$ cat src/rtl/accelshark_psg_regbank.sv
// PSG voice register bank: nybble-serial writes into shadow regs, frame-synced commit.
// Define PSG_READBACK_EN to build the shadow readback path on rd_nybble.
module accelshark_psg_regbank #(
  parameter int VOICES  = 4,
  parameter int PITCH_W = 8
) (
  input  logic                        clk,
  input  logic                        rst,
  input  logic                        ena,
  input  logic                        strobe,
  input  logic                        address,
  input  logic                        data_high,
  input  logic [3:0]                  da,
  input  logic                        frame_tick,
  output logic [VOICES-1:0]           voice_enable,
  output logic [3*VOICES-1:0]         voice_octave,
  output logic [PITCH_W*VOICES-1:0]   voice_pitch,
  output logic [4*VOICES-1:0]         voice_volume,
  output logic                        commit_pending,
  output logic [3:0]                  rd_nybble
);

  localparam logic [7:0] VEND = 8'(16 + 4 * VOICES);

  logic [7:0]         addr_q, addr_d;
  logic [3:0]         hold_q, hold_d;
  logic [1:0]         ctrl_q, ctrl_d;
  logic               pend_q, pend_d;
  logic [VOICES-1:0]  sh_en_q, sh_en_d;
  logic [VOICES-1:0]  ac_en_q, ac_en_d;
  logic [2:0]         sh_oct_q [VOICES];
  logic [2:0]         sh_oct_d [VOICES];
  logic [2:0]         ac_oct_q [VOICES];
  logic [2:0]         ac_oct_d [VOICES];
  logic [PITCH_W-1:0] sh_pit_q [VOICES];
  logic [PITCH_W-1:0] sh_pit_d [VOICES];
  logic [PITCH_W-1:0] ac_pit_q [VOICES];
  logic [PITCH_W-1:0] ac_pit_d [VOICES];
  logic [3:0]         sh_vol_q [VOICES];
  logic [3:0]         sh_vol_d [VOICES];
  logic [3:0]         ac_vol_q [VOICES];
  logic [3:0]         ac_vol_d [VOICES];

  logic [7:0] wb;
  logic [7:0] off;
  logic       awr, hwr, wr, cwr, fire, vsel;

  always_comb begin
    wb   = {hold_q, da};
    awr  = ena & strobe & address;
    hwr  = ena & strobe & ~address & data_high;
    wr   = ena & strobe & ~address & ~data_high;
    cwr  = wr & (addr_q == 8'h01);
    // a COMMIT write on the tick edge re-arms; the copy waits a frame
    fire = ena & frame_tick & pend_q & ~cwr;
    off  = addr_q - 8'h10;
    vsel = (addr_q >= 8'h10) && (addr_q < VEND);
  end

  always_comb begin
    addr_d  = addr_q;
    hold_d  = hold_q;
    ctrl_d  = ctrl_q;
    pend_d  = pend_q;
    sh_en_d = sh_en_q;
    ac_en_d = fire ? sh_en_q : ac_en_q;
    for (int v = 0; v < VOICES; v++) begin
      sh_oct_d[v] = sh_oct_q[v];
      sh_pit_d[v] = sh_pit_q[v];
      sh_vol_d[v] = sh_vol_q[v];
      ac_oct_d[v] = fire ? sh_oct_q[v] : ac_oct_q[v];
      ac_pit_d[v] = fire ? sh_pit_q[v] : ac_pit_q[v];
      ac_vol_d[v] = fire ? sh_vol_q[v] : ac_vol_q[v];
    end
    if (awr) begin
      if (data_high) addr_d[7:4] = da;
      else           addr_d[3:0] = da;
    end
    if (hwr) hold_d = da;
    if (fire) pend_d = 1'b0;
    if (wr) begin
      if (ctrl_q[0]) addr_d = addr_q + 8'h01;
      if (addr_q == 8'h00) ctrl_d = wb[1:0];
      if (cwr) pend_d = wb[0];
      for (int i = 0; i < VOICES; i++) begin
        if (addr_q == ((i < 8) ? 8'h02 : 8'h03)) begin
          sh_en_d[i] = wb[3'(i)];
          if (ctrl_q[1]) ac_en_d[i] = wb[3'(i)];
        end
      end
      for (int v = 0; v < VOICES; v++) begin
        if (vsel && off[5:2] == 4'(v)) begin
          unique case (off[1:0])
            2'd0: begin
              sh_pit_d[v][7:0] = wb;
              if (ctrl_q[1]) ac_pit_d[v][7:0] = wb;
            end
            2'd1: begin
              sh_oct_d[v] = wb[6:4];
              if (ctrl_q[1]) ac_oct_d[v] = wb[6:4];
              for (int k = 8; k < PITCH_W; k++) begin
                sh_pit_d[v][k] = wb[2'(k)];
                if (ctrl_q[1]) ac_pit_d[v][k] = wb[2'(k)];
              end
            end
            2'd2: begin
              sh_vol_d[v] = wb[3:0];
              if (ctrl_q[1]) ac_vol_d[v] = wb[3:0];
            end
            default: ;
          endcase
        end
      end
    end
  end

  always_ff @(posedge clk) begin
    if (rst) begin
      addr_q  <= '0;
      hold_q  <= '0;
      ctrl_q  <= '0;
      pend_q  <= 1'b0;
      sh_en_q <= '0;
      ac_en_q <= '0;
      for (int v = 0; v < VOICES; v++) begin
        sh_oct_q[v] <= '0;
        sh_pit_q[v] <= '0;
        sh_vol_q[v] <= '0;
        ac_oct_q[v] <= '0;
        ac_pit_q[v] <= '0;
        ac_vol_q[v] <= '0;
      end
    end else begin
      addr_q  <= addr_d;
      hold_q  <= hold_d;
      ctrl_q  <= ctrl_d;
      pend_q  <= pend_d;
      sh_en_q <= sh_en_d;
      ac_en_q <= ac_en_d;
      for (int v = 0; v < VOICES; v++) begin
        sh_oct_q[v] <= sh_oct_d[v];
        sh_pit_q[v] <= sh_pit_d[v];
        sh_vol_q[v] <= sh_vol_d[v];
        ac_oct_q[v] <= ac_oct_d[v];
        ac_pit_q[v] <= ac_pit_d[v];
        ac_vol_q[v] <= ac_vol_d[v];
      end
    end
  end

  always_comb begin
    voice_enable = ac_en_q;
    voice_octave = '0;
    voice_pitch  = '0;
    voice_volume = '0;
    for (int v = 0; v < VOICES; v++) begin
      voice_octave[3*v +: 3]             = ac_oct_q[v];
      voice_pitch[PITCH_W*v +: PITCH_W]  = ac_pit_q[v];
      voice_volume[4*v +: 4]             = ac_vol_q[v];
    end
  end

  assign commit_pending = pend_q;

`ifdef PSG_READBACK_EN
  logic [7:0] rb;
  logic [3:0] rd_q, rd_d;

  always_comb begin
    rb = 8'h00;
    if (addr_q == 8'h00) rb = {6'b0, ctrl_q};
    if (addr_q == 8'h01) rb = {7'b0, pend_q};
    for (int i = 0; i < VOICES; i++) begin
      if (addr_q == ((i < 8) ? 8'h02 : 8'h03)) rb[3'(i)] = sh_en_q[i];
    end
    for (int v = 0; v < VOICES; v++) begin
      if (vsel && off[5:2] == 4'(v)) begin
        unique case (off[1:0])
          2'd0: rb = sh_pit_q[v][7:0];
          2'd1: begin
            rb[6:4] = sh_oct_q[v];
            for (int k = 8; k < PITCH_W; k++) rb[2'(k)] = sh_pit_q[v][k];
          end
          2'd2: rb[3:0] = sh_vol_q[v];
          default: ;
        endcase
      end
    end
    rd_d = rd_q;
    if (ena) rd_d = data_high ? rb[7:4] : rb[3:0];
  end

  always_ff @(posedge clk) begin
    if (rst) rd_q <= '0;
    else     rd_q <= rd_d;
  end

  assign rd_nybble = rd_q;
`else
  assign rd_nybble = 4'h0;
`endif

endmodule

$ cat config.mk
export PLATFORM = ihp-sg13g2
export DESIGN_NAME = accelshark_psg_regbank
export DESIGN_NICKNAME = d
export VERILOG_FILES = /design/src/rtl/accelshark_psg_regbank.sv
export SDC_FILE = /design/constraint.sdc
export NUM_CORES = 1
export LEC_CHECK = 0
export BUFFER_PORTS_ARGS = -buffer_cell sg13g2_buf_2
export CORE_MARGIN = 20
export CORE_UTILIZATION = 35
export DETAILED_ROUTE_END_ITERATION = 12
export PLACE_DENSITY = 0.64
export SLEW_MARGIN = 15
export SYNTH_ARGS = -nofsm -noshare
export SYNTH_HDL_FRONTEND = slang
export SYNTH_SLANG_ARGS = --single-unit
$ cat constraint.sdc
create_clock -name clk -period 1.85 [get_ports clk]
set_input_delay 0.185 -clock clk [delete_from_list [all_inputs] [get_ports clk]]
set_output_delay 0.185 -clock clk [all_outputs]
set_load 0.01 [all_outputs]
==> summary.json, run 1 <==
{
  "status": "finished with violations",
  "violations": "fanout limit",
  "place.port_buffers": 75,
  "cts_max_level": 5,
  "placementRows": 51,
  "pins_over_their_fanout_limit": 1,
  "cts_tree": "built",
  "drt_drc_violations_left": 0,
  "numClockSinks": 143,
  "synth_cells": 831,
  "dp.cells": 1058,
  "utilization_pct": 44.6,
  "routed_wl_um": 28400,
  "share_of_cells_above_drive_strength_1_pct": 14.6,
  "routabilityCongestion": 0.503,
  "critical_path_peak_fanout": 8,
  "post_drt_wl_per_cell_um": 25.3,
  "finish.cell_count_without_fillers": 1123,
  "cts-buffers-inserted": 49,
  "cp_data_arrival_time_ns": 1.87,
  "vias_in_the_first_global_route": 6482,
  "achievable-frequency_mhz": 620,
  "synthTopCellsByArea": "dfrbpq_1 (51%), mux2_1 (7.0%), nand4_1 (5.9%), nand2_1 (5.0%), a21oi_1 (4.7%)",
  "ir_drop_uv": 15900,
  "tns_ns": 0,
  "critPathRequiredTime_ns": 2.10,
  "most_numerous_cell_in_the_yosys_netlist": "dfrbpq_1",
  "vias": 6287,
  "powerDensity_nw_per_um2": 478,
  "worst_slew_margin_rel_pct": 84.1,
  "placeableCoreArea_sq_um": 38000,
  "die_w_um": 238,
  "timing.hold.ws_ns": 0.0693,
  "power.leakage_nw": 1400,
  "hp-class": "in2reg",
  "root_buffer": "buf_8",
  "synth_top_area_share_pct": 51.3,
  "clkLatencyLatePin_ns": 0.38,
  "hold_viol": 0,
  "synth_seq_area_share_pct": 51.3,
  "netlist_top_cells_count": "dfrbpq_1 (143), nand2_1 (94), nand4_1 (74), a21oi_1 (71), inv_1 (63)",
  "area_delta_synth_final_pct": 24.1,
  "setup.worst_path.end_class": "flip-flop",
  "fp.dieH_um": 238,
  "worst_slew_pin_slew_ns": 0.399,
  "detail_route.iter0.violations": 313,
  "viasPerCell": 5.60,
  "synth-warning-count": 1,
  "setup_repair_after_global_routing_missed_its_margin": "no",
  "finalNetCount": 1121,
  "start_kind": "flip-flop",
  "cts.reportedPaths.clkPinSlew_ns": 0.03,
  "initial_antenna_violation_count": 0,
  "pin_count": 80,
  "yosys_most_used_dff": "dfrbpq_1",
  "synth_area_leader_cell": "dfrbpq_1",
  "synthesis.area_sq_um": 13700,
  "max_capacitance_violation_count": 0,
  "ys_types": 33,
  "grt_first_pass_wirelength_um": 44100,
  "number_of_diodes_added_for_antenna_fixing": 0,
  "cts-root-to-sink-buffers": 3,
  "ys_seq_elements": 143,
  "tap-cell-count": 0,
  "drv_slew": 0,
  "place.detailed.hpwl_um": 21600,
  "initial_core_util_pct": 35.9,
  "grt_start_max_net_pins": 17,
  "final_period_minus_worst_setup_slack_ns": 1.61,
  "drt_first_pass_iters": 4,
  "timing.final.setup_violations": 0,
  "syn-mean-instance-area_sq_um": 16.4,
  "grt_util_all_layers_pct": 6.69,
  "floorplan_die_area_sq_um": 56500,
  "total_power_consumption_of_the_routed_design_mw": 8.10,
  "worstSetupPathType": "reg2reg",
  "antenna_left": 0,
  "grt_overflow_total": 0,
  "final.setup_skew_ns": 0.00624,
  "min_period_over_period_pct": 87.3
}
## worst paths after layout
| kind | from | to | slack, ns | depth (start not counted) |
|---|---|---|---|---|
| worst max register to register | addr_q[6]$_SDFF_PP0_ | ac_oct_q[1][0]$_SDFF_PP0_ | 0.24 | 7 |
| worst max-delay path | addr_q[6]$_SDFF_PP0_ | ac_oct_q[1][0]$_SDFF_PP0_ | 0.24 | 7 |
| worst min-delay path | frame_tick | commit_pending$_SDFF_PP0_ | 0.07 | 4 |
| worst min register to register | sh_pit_q[2][5]$_SDFFE_PP0P_ | sh_pit_q[2][5]$_SDFFE_PP0P_ | 0.29 | 2 |
## area by class of cell
type | instances | area, sq um
clock buffers | 49 | 1500
clock inverters | 15 | 81.6
fillers | 2317 | 21100
inverters | 63 | 343
multi-input cells | 536 | 5520
flip-flops and latches | 143 | 7010
tie cells | 147 | 1070
repair buffers | 170 | 1440
## power by group
| group | internal [mW] | switching [mW] |
|---|---|---|
| clock | 2.59 | 1.13 |
| sequential | 4.20 | 0.00653 |
| combinational | 0.0374 | 0.139 |
## routing by layer
layer,up-vias,global-route usage [%],wire (um)
Metal3,89,11.0,12700
Metal5,-,0,2
Metal1,3373,-,-
Metal4,2,0,531
Metal2,2823,16.4,15100
## sequential cells by signal, indices dropped and copies added, names as in the netlist
register / cells
sh_en_q: 4
sh_oct_q: 12
ac_oct_q: 12
sh_pit_q: 32
ac_pit_q: 32
commit_pending: 1
hold_q: 4
ac_vol_q: 16
addr_q: 8
voice_enable: 4
sh_vol_q: 16
ctrl_q: 2
## critical path, stage by stage, from the launching register on
cell,delay (ns)
dfrbpq_1,0.21
or3_1,0.25
nor4_2,0.22
a21o_1,0.33
buf_8,0.16
buf_1,0.12
nand4_1,0.14
nand3_1,0.06
## layout by cell type (no fill, tap or decap), drive strengths merged, types with 5 or more instances in the layout
master	n
buf	218
dfrbpq	143
tiehi	143
nand2	104
a21oi	79
inv	78
nand4	74
nand3	53
mux2	53
o21ai	38
nand2b	32
and2	27
nor2	19
nor2b	12
or2	12
nor4	6
nor3	6
a22oi	5
## through the flow
step	setup slack, ns	cell area (sq um)
5_1_grt	0.112	17000
3_5_place_dp	0.188	15400
3_3_place_gp	0.210	15400
6_report	0.236	17000
2_1_floorplan	0.526	14700
4_1_cts	0.232	17000
## what timing repair did
action / 4_1_cts / 5_1_grt
gates resized for setup: 0 / 0
setup buffers: 0 / 0
hold endpoints to repair: 4 / 0
hold buffers: 1 / 0
## cells by family after synthesis
kind of cell           Yosys count  synth area share, %
other                            2                0.106
flip-flops                     143                 51.3
multiplexers                    53                 7.04
buffers and inverters          150                 8.27
AO/OA/AOI/OAI                  126                 8.88
AND/OR/NAND/NOR                357                 24.5
No activity file was read; power rests on OpenSTA's default activity.
==> inputs of run 2 (changes only) <==
--- a/config.mk
+++ b/config.mk
@@ -9,7 +9,6 @@
 export CORE_MARGIN = 20
 export CORE_UTILIZATION = 35
 export DETAILED_ROUTE_END_ITERATION = 12
-export PLACE_DENSITY = 0.64
 export SLEW_MARGIN = 15
 export SYNTH_ARGS = -nofsm -noshare
 export SYNTH_HDL_FRONTEND = slang
==> constraint.sdc (replaced) <==
create_clock -name clk -period 1.85 [get_ports clk]
set_input_delay 0.185 -clock clk [delete_from_list [all_inputs] [get_ports clk]]
set_output_delay 0.185 -clock clk [all_outputs]
set_load 0.005 [all_outputs]
==> run 2 against run 1 <==
Effect of this change:
- the run still ends with fanout limit unresolved
- sequential share of layout area is 0.18 points higher
- worst setup slack better by 0.053 ns
- first-iteration DRC count is 33% lower
- largest power group unchanged
- clock skew is 0.0027 ns higher
- total power is 0.10% lower
- non-clock buffer count is 4 lower
- critical path type unchanged
- clock-buffer cell count stayed put
- critical endpoint is now ac_vol_q[0][0]$_SDFF_PP0_
- utilization is 0.19 points lower
==> summary.json, run 2 (synthesis results as in run 1) <==
{
  "final.setup_skew": {"value": 0.00894, "unit": "ns", "change": "+0.00270 ns"},
  "cp_cell_sequence": "or3_1, nor4_2, a21oi_1, buf_2, buf_1, nand4_1, nand3_1",
  "placementRows": {"value": 51, "change": "unchanged"},
  "start_kind": "flip-flop",
  "drv_slew": {"value": 0, "change": "unchanged"},
  "fp.dieH": {"value": 238, "unit": "um", "change": "unchanged"},
  "setup_repair_after_global_routing_missed_its_margin": "no",
  "postCtsHoldBufs": {"value": 0, "change": "-1"},
  "status": "finished with violations",
  "cts_max_level": {"value": 5, "change": "unchanged"},
  "tap-cell-count": {"value": 0, "change": "unchanged"},
  "achievable-frequency": {"value": 641, "unit": "MHz", "change": "+3.4%"},
  "number_of_gates_resized_after_cts": {"value": 0, "change": "unchanged"},
  "floorplan_die_area": {"value": 56500, "unit": "sq um", "change": "unchanged"},
  "utilization": {"value": 44.4, "unit": "%", "change": "-0.19 points"},
  "setup.worst_path.end_class": "flip-flop",
  "hold_viol": {"value": 0, "change": "unchanged"},
  "drt_first_pass_iters": {"value": 4, "change": "unchanged"},
  "cts-root-to-sink-buffers": {"value": 3, "change": "unchanged"},
  "area_delta_synth_final_pct": 23.5,
  "worst_path_largest_cell_delay": {"value": 0.24, "unit": "ns", "change": "-0.09 ns"},
  "post_drt_wl_per_cell": {"value": 25.8, "unit": "um", "change": "+2.2%"},
  "vias_in_the_first_global_route": {"value": 6636, "change": "+2.4%"},
  "violations": "fanout limit",
  "numClockSinks": {"value": 143, "change": "unchanged"},
  "cp_data_arrival_time": {"value": 1.80, "unit": "ns", "change": "-0.07 ns"},
  "pins_over_their_fanout_limit": {"value": 1, "change": "unchanged"},
  "final_period_minus_worst_setup_slack": {"value": 1.56, "unit": "ns", "change": "-0.0534 ns"},
  "powerDensity": {"value": 479, "unit": "nW/um^2", "change": "+0.33%"},
  "initial_core_util": {"value": 35.9, "unit": "%", "change": "unchanged"},
  "number_of_post_cts_setup_repair_buffers": {"value": 0, "change": "unchanged"},
  "hp-class": "in2reg",
  "critPathRequiredTime": {"value": 2.09, "unit": "ns", "change": "about the same"},
  "timing.final.setup_violations": {"value": 0, "change": "unchanged"},
  "share_of_cells_above_drive_strength_1": {"value": 14.4, "unit": "%", "change": "-0.22 points"},
  "worst_slew_pin_slew": {"value": 0.442, "unit": "ns", "change": "+0.0433 ns"},
  "cts.reportedPaths.clkPinSlew": {"value": 0.03, "unit": "ns", "change": "about the same"},
  "rrSetupSlack": {"value": 0.29, "unit": "ns", "change": "+0.05 ns"},
  "biggestRegsByFlops": "ac_pit_q: 32 flops, sh_pit_q: 32 flops",
  "power.leakage": {"value": 1400, "unit": "nW", "change": "-0.29%"},
  "finalNetCount": {"value": 1117, "change": "-0.36%"},
  "detail_route.iter0.violations": {"value": 210, "change": "-33%"},
  "clkLatencyLatePin": {"value": 0.37, "unit": "ns", "change": "about the same"},
  "grt_first_pass_wirelength": {"value": 44800, "unit": "um", "change": "+1.6%"},
  "critical_path_peak_fanout": {"value": 8, "change": "unchanged"},
  "place.detailed.hpwl": {"value": 22000, "unit": "um", "change": "+2.1%"},
  "grt_start_max_net_pins": {"value": 17, "change": "unchanged"},
  "max_capacitance_violation_count": {"value": 0, "change": "unchanged"},
  "critical_path.top_delay_family": "simple AND/OR/NAND/NOR gates",
  "die_w": {"value": 238, "unit": "um", "change": "unchanged"},
  "crit_path_top_delay_cell": "or3_1",
  "tns": {"value": 0, "unit": "ns", "change": "unchanged"},
  "worstSetupPathType": "reg2reg",
  "cts-buffers-inserted": {"value": 49, "change": "unchanged"},
  "path_buf_inv": {"value": 2, "change": "unchanged"},
  "routed_wl": {"value": 28900, "unit": "um", "change": "+1.8%"},
  "number_of_diodes_added_for_antenna_fixing": {"value": 0, "change": "unchanged"},
  "grt_util_all_layers": {"value": 6.75, "unit": "%", "change": "+0.060 points"},
  "min_period_over_period": {"value": 84.4, "unit": "%", "change": "-2.9 points"},
  "worst_slew_margin_rel": {"value": 82.4, "unit": "%", "change": "-1.7 points"},
  "placeableCoreArea": {"value": 38000, "unit": "sq um", "change": "unchanged"},
  "vias": {"value": 6327, "change": "+0.64%"},
  "root_buffer": "buf_8",
  "routabilityCongestion": {"value": 0.504, "change": "+0.32%"},
  "cts_tree": "built",
  "grt_overflow_total": {"value": 0, "change": "unchanged"},
  "pin_count": {"value": 80, "change": "unchanged"},
  "ir_drop": {"value": 17100, "unit": "uV", "change": "+7.4%"},
  "antenna_left": {"value": 0, "change": "unchanged"},
  "place.port_buffers": {"value": 75, "change": "unchanged"},
  "initial_antenna_violation_count": {"value": 0, "change": "unchanged"},
  "viasPerCell": {"value": 5.65, "change": "+1.0%"},
  "drt_drc_violations_left": {"value": 0, "change": "unchanged"},
  "layout.cells.most_common_list": "dfrbpq_1 (143), tiehi (143), nand2_1 (94)"
}
run 2: path summary, 6_finish.rpt:
path                                                   from                           to  cells after the start
worst min register to register  sh_pit_q[2][2]$_SDFFE_PP0P_  sh_pit_q[2][2]$_SDFFE_PP0P_                      2
worst max register to register         addr_q[6]$_SDFF_PP0_    ac_vol_q[0][0]$_SDFF_PP0_                      7
worst min-delay path                             frame_tick    commit_pending$_SDFF_PP0_                      4
worst max-delay path                   addr_q[6]$_SDFF_PP0_    ac_vol_q[0][0]$_SDFF_PP0_                      7
run 2: layout make-up:
type | instances | area (sq um)
Fill cell | 2351 | 21100
Sequential cell | 143 | 7010
Multi-Input combinational cell | 536 | 5520
Clock buffer | 49 | 1500
Timing Repair Buffer | 166 | 1370
Tie cell | 147 | 1070
Inverter | 63 | 343
Clock inverter | 15 | 81.6
run 2: metrics by stage:
step	cells	power, mW	instance area, sq um	hold slack [ns]	worst slack, ns
floorplan	976	4.35	14700	0.273	0.526
detailed placement	1055	4.40	15300	0.293	0.129
CTS	1119	8.13	16900	0.0457	0.281
global placement	1055	4.40	15300	0.286	0.207
global route	1119	8.30	16900	0.0693	0.164
finish	1119	8.09	16900	0.0633	0.289
run 2: per-layer routing:
layer / share of wire, % / up-vias / wire length, um / track usage, %
Metal1: - / 3370 / - / -
Metal2: 52 / 2837 / 15100 / 16.3
Metal3: 45 / 120 / 13000 / 11.0
Metal4: 2.7 / 0 / 784 / 0.237
Metal5: 0 / - / 0 / 0
run 2: worst reg2reg max path: stages (launching register included):
cell and delay (ns):
dfrbpq_1 0.22, or3_1 0.24, nor4_2 0.22, a21oi_1 0.21
buf_2 0.20, buf_1 0.18, nand4_1 0.08, nand3_1 0.09
run 2: power breakdown:
part | internal (mW) | switching [mW]
registers | 4.20 | 0.00611
clock network | 2.59 | 1.13
logic | 0.0354 | 0.137
total | 6.82 | 1.27
==> inputs of run 3 (changes only) <==
--- a/config.mk
+++ b/config.mk
@@ -5,6 +5,7 @@
 export SDC_FILE = /design/constraint.sdc
 export NUM_CORES = 1
 export LEC_CHECK = 0
+export ABC_AREA = 1
 export BUFFER_PORTS_ARGS = -buffer_cell sg13g2_buf_2
 export CORE_MARGIN = 20
 export CORE_UTILIZATION = 35
==> constraint.sdc (replaced) <==
create_clock -name clk -period 1.4 [get_ports clk]
set_input_delay 0.14 -clock clk [delete_from_list [all_inputs] [get_ports clk]]
set_output_delay 0.14 -clock clk [all_outputs]
set_load 0.005 [all_outputs]
==> run 3 against run 2 <==
Effect of this change:
- the flow still finishes with violations (fanout limit)
- worst setup slack got worse by 0.22 ns
- sequential share of layout area fell by 1.9 points
- critical path type unchanged
- worst hold slack got worse by 0.015 ns
- synthesized cell count rose by 13%
- final cell count rose by 15%
- synthesized area rose by 3.8%
- clock-buffer cell count did not move
- highest routed layer is now Metal5
- die area rose by 3.2%
- sequential cell count did not move
- combinational power rose by 39%
- global-route usage barely moved
- fmax rose by 18%
==> summary.json, run 3 <==
{
  "numClockSinks": {"value": 143, "change": "unchanged"},
  "finish.cell_count_without_fillers": {"value": 1286, "change": "+15%"},
  "routabilityCongestion": {"value": 0.483, "change": "-4.2%"},
  "timing.final.ws_setup": {"value": 0.0735, "unit": "ns", "change": "-0.216 ns"},
  "synth_cells": {"value": 943, "change": "+13%"},
  "timing.hold.ws": {"value": 0.0483, "unit": "ns", "change": "-0.0150 ns"},
  "multi_input_comb_area": {"value": 5570, "unit": "sq um", "change": "+0.95%"},
  "worst_slew_margin_rel": {"value": 87.2, "unit": "%", "change": "+4.9 points"},
  "grt_util_metal3": {"value": 11.0, "unit": "%", "change": "-0.056 points"},
  "hold_viol": {"value": 0, "change": "unchanged"},
  "grt_util_all_layers": {"value": 6.73, "unit": "%", "change": "-0.027 points"},
  "layout.cells.most_common_list": "a21oi_1 (143), tiehi (143), dfrbpq_1 (142)",
  "ys_seq_elements": {"value": 143, "change": "unchanged"},
  "power.leakage": {"value": 1450, "unit": "nW", "change": "+3.4%"},
  "pin_count": {"value": 80, "change": "unchanged"},
  "drt_first_pass_iters": {"value": 4, "change": "unchanged"},
  "cts_tree": "built",
  "violations": "fanout limit",
  "timing.final.setup_violations": {"value": 0, "change": "unchanged"},
  "initial_antenna_violation_count": {"value": 0, "change": "unchanged"},
  "biggestRegsByFlops": "ac_pit_q: 32 flops, sh_pit_q: 32 flops",
  "powerDensity": {"value": 606, "unit": "nW/um^2", "change": "+26%"},
  "vias": {"value": 6763, "change": "+6.9%"},
  "hold_depth": {"value": 3, "change": "-1"},
  "grt_overflow_total": {"value": 0, "change": "unchanged"},
  "antenna_left": {"value": 0, "change": "unchanged"},
  "utilization": {"value": 44.8, "unit": "%", "change": "+0.38 points"},
  "synthTopCellsByArea": "dfrbpq_1 (49%), a21oi_1 (9.1%), nand2_1 (5.8%), nor2_1 (5.8%), nand3_1 (5.5%)",
  "status": "finished with violations",
  "postPlaceCellArea": {"value": 16000, "unit": "sq um", "change": "+4.5%"},
  "initial_core_util": {"value": 35.9, "unit": "%", "change": "-0.047 points"},
  "grt_use_metal2": {"value": 16.5, "unit": "%", "change": "+0.14 points"},
  "busiest_layer_in_global_routing": "Metal2",
  "floorplan_die_area": {"value": 58200, "unit": "sq um", "change": "+3.2%"},
  "share_of_cells_above_drive_strength_1": {"value": 18.7, "unit": "%", "change": "+4.4 points"},
  "critPathRequiredTime": {"value": 1.65, "unit": "ns", "change": "-0.44 ns"},
  "setup.worst_path.end_class": "flip-flop",
  "die_w": {"value": 241, "unit": "um", "change": "+1.6%"},
  "vias_in_the_first_global_route": {"value": 7032, "change": "+6.0%"},
  "grt_start_max_net_pins": {"value": 17, "change": "unchanged"},
  "number_of_diodes_added_for_antenna_fixing": {"value": 0, "change": "unchanged"},
  "finalInstanceArea": {"value": 17700, "unit": "sq um", "change": "+4.8%"},
  "hp-class": "in2reg",
  "worst_r2r_path_depth": {"value": 9, "change": "+2"},
  "min_period_over_period": {"value": 94.7, "unit": "%", "change": "+10 points"},
  "total_power_consumption_of_the_routed_design": {"value": 10.7, "unit": "mW", "change": "+32%"},
  "cp_data_arrival_time": {"value": 1.57, "unit": "ns", "change": "-0.23 ns"},
  "dp.cells": {"value": 1212, "change": "+15%"},
  "final.setup_skew": {"value": 0.00754, "unit": "ns", "change": "-0.00140 ns"},
  "worst_slew_pin_slew": {"value": 0.320, "unit": "ns", "change": "-0.123 ns"},
  "ir_drop": {"value": 10100, "unit": "uV", "change": "-41%"},
  "finalNetCount": {"value": 1284, "change": "+15%"},
  "grt.metal4_usage": {"value": 0.0525, "unit": "%", "change": "-0.18 points"},
  "syn-mean-instance-area": {"value": 15.0, "unit": "sq um", "change": "-8.5%"},
  "synth_seq_area_share": {"value": 49.4, "unit": "%", "change": "-1.9 points"},
  "area.sequential": {"value": 7010, "unit": "sq um", "change": "about the same"},
  "drt_drc_violations_left": {"value": 0, "change": "unchanged"},
  "critical_path_peak_fanout": {"value": 7, "change": "-1"},
  "max_capacitance_violation_count": {"value": 0, "change": "unchanged"},
  "tap-cell-count": {"value": 0, "change": "unchanged"},
  "synth-warning-count": {"value": 1, "change": "unchanged"},
  "synthesis.area": {"value": 14200, "unit": "sq um", "change": "+3.8%"},
  "root_buffer": "buf_8",
  "cts-root-to-sink-buffers": {"value": 3, "change": "unchanged"},
  "post_drt_wl_per_cell": {"value": 22.6, "unit": "um", "change": "-12%"},
  "start_kind": "flip-flop",
  "netlist_top_cells_count": "a21oi_1 (143), dfrbpq_1 (143), nand2_1 (114), nor2_1 (113), nand3_1 (86)",
  "routed_wl": {"value": 29100, "unit": "um", "change": "+0.70%"},
  "pins_over_their_fanout_limit": {"value": 1, "change": "unchanged"},
  "cts.reportedPaths.clkPinSlew": {"value": 0.03, "unit": "ns", "change": "about the same"},
  "drv_slew": {"value": 0, "change": "unchanged"},
  "cts_max_level": {"value": 5, "change": "unchanged"},
  "viasPerCell": {"value": 5.26, "change": "-7.0%"},
  "placeableCoreArea": {"value": 39500, "unit": "sq um", "change": "+3.9%"},
  "cts-buffers-inserted": {"value": 49, "change": "unchanged"},
  "grt_first_pass_wirelength": {"value": 45500, "unit": "um", "change": "+1.6%"},
  "fillerInstances": {"value": 2442, "change": "+3.9%"},
  "setup_repair_after_global_routing_missed_its_margin": "yes",
  "place.detailed.hpwl": {"value": 22000, "unit": "um", "change": "+0.15%"},
  "area_delta_synth_final_pct": 24.8,
  "fp.dieH": {"value": 241, "unit": "um", "change": "+1.6%"},
  "synth_area_leader_cell": "dfrbpq_1",
  "yosys_most_used_dff": "dfrbpq_1",
  "clkLatencyLatePin": {"value": 0.37, "unit": "ns", "change": "about the same"},
  "placementRows": {"value": 52, "change": "+2.0%"},
  "detailedPlace.worstSlack": {"value": -0.0401, "unit": "ns", "change": "-0.169 ns"},
  "detail_route.iter0.violations": {"value": 293, "change": "+40%"},
  "synth_top_area_share": {"value": 49.4, "unit": "%", "change": "-1.9 points"},
  "ys_types": {"value": 27, "change": "-18%"},
  "achievable-frequency": {"value": 754, "unit": "MHz", "change": "+18%"},
  "place.port_buffers": {"value": 75, "change": "unchanged"},
  "worstSetupPathType": "reg2reg",
  "final_period_minus_worst_setup_slack": {"value": 1.33, "unit": "ns", "change": "-0.234 ns"},
  "tns": {"value": 0, "unit": "ns", "change": "unchanged"}
}
==> run 3: cell types whose count changed after synthesis, moves of 20 or more <==
cell,before,now
nor2b_2,0,22
mux2_1,53,0
nand3_1,53,86
nand2b_1,32,0
nand4_1,74,7
a21oi_1,71,143
nor2_2,1,42
nand2_1,94,114
o21ai_1,38,75
nor2_1,18,113
and2_1,27,1
==> run 3: final cells by class <==
cell class / instances / share of cell area [%]
Sequential cell: 143 / 39.6
Multi-Input combinational cell: 633 / 31.5
Timing Repair Buffer: 218 / 11.4
Clock buffer: 49 / 8.50
Tie cell: 147 / 6.03
Inverter: 81 / 2.52
Clock inverter: 15 / 0.461
==> run 3: final timing paths <==
| path | from | endpoint | slack [ns] |
|---|---|---|---|
| max | addr_q[6]$_SDFF_PP0_ | sh_pit_q[1][4]$_SDFFE_PP0P_ | 0.07 |
| min | da[1] | sh_pit_q[0][1]$_SDFFE_PP0P_ | 0.05 |
| max reg2reg | addr_q[6]$_SDFF_PP0_ | sh_pit_q[1][4]$_SDFFE_PP0P_ | 0.07 |
| min reg2reg | sh_pit_q[1][1]$_SDFFE_PP0P_ | sh_pit_q[1][1]$_SDFFE_PP0P_ | 0.28 |
==> run 3: routing by layer <==
metal   up-vias  routed length [um]
Metal5        -                  18
Metal4        2                 912
Metal3       91               13100
Metal2     2967               15000
Metal1     3703                   -
==> run 3: critical path, stage by stage, from the launching register on <==
cell and delay (ns):
dfrbpq_1 0.20, nor2_2 0.08, nand4_1 0.20, nor2_2 0.11, buf_8 0.10, nand2_2 0.06
buf_1 0.13, buf_1 0.16, o21ai_1 0.13, a21oi_1 0.05
==> run 3: repair_timing <==
action / in CTS / in global routing
setup buffers: 0 / 9
hold buffers: 1 / 0
hold endpoints to repair: 1 / 0
gates resized for setup: 0 / 8
endpoints found under the setup margin: 0 / 65
==> run 3: logic make-up (layout without fill, tap and decap cells) <==
logic type	Yosys count	in the layout	share of synthesized area [%]
buffers and inverters	165	363	11.4
AO/OA/AOI/OAI	227	227	14.8
AND/OR/NAND/NOR	406	406	24.4
flip-flops	143	143	49.4
other	2	147	0.102
==> run 3: report_power, final <==
group | internal (mW) | switching, mW | total (mW)
combinational | 0.0539 | 0.187 | 0.241
clock | 3.42 | 1.50 | 4.92
sequential | 5.55 | 0.00939 | 5.56
total | 9.02 | 1.70 | 10.7
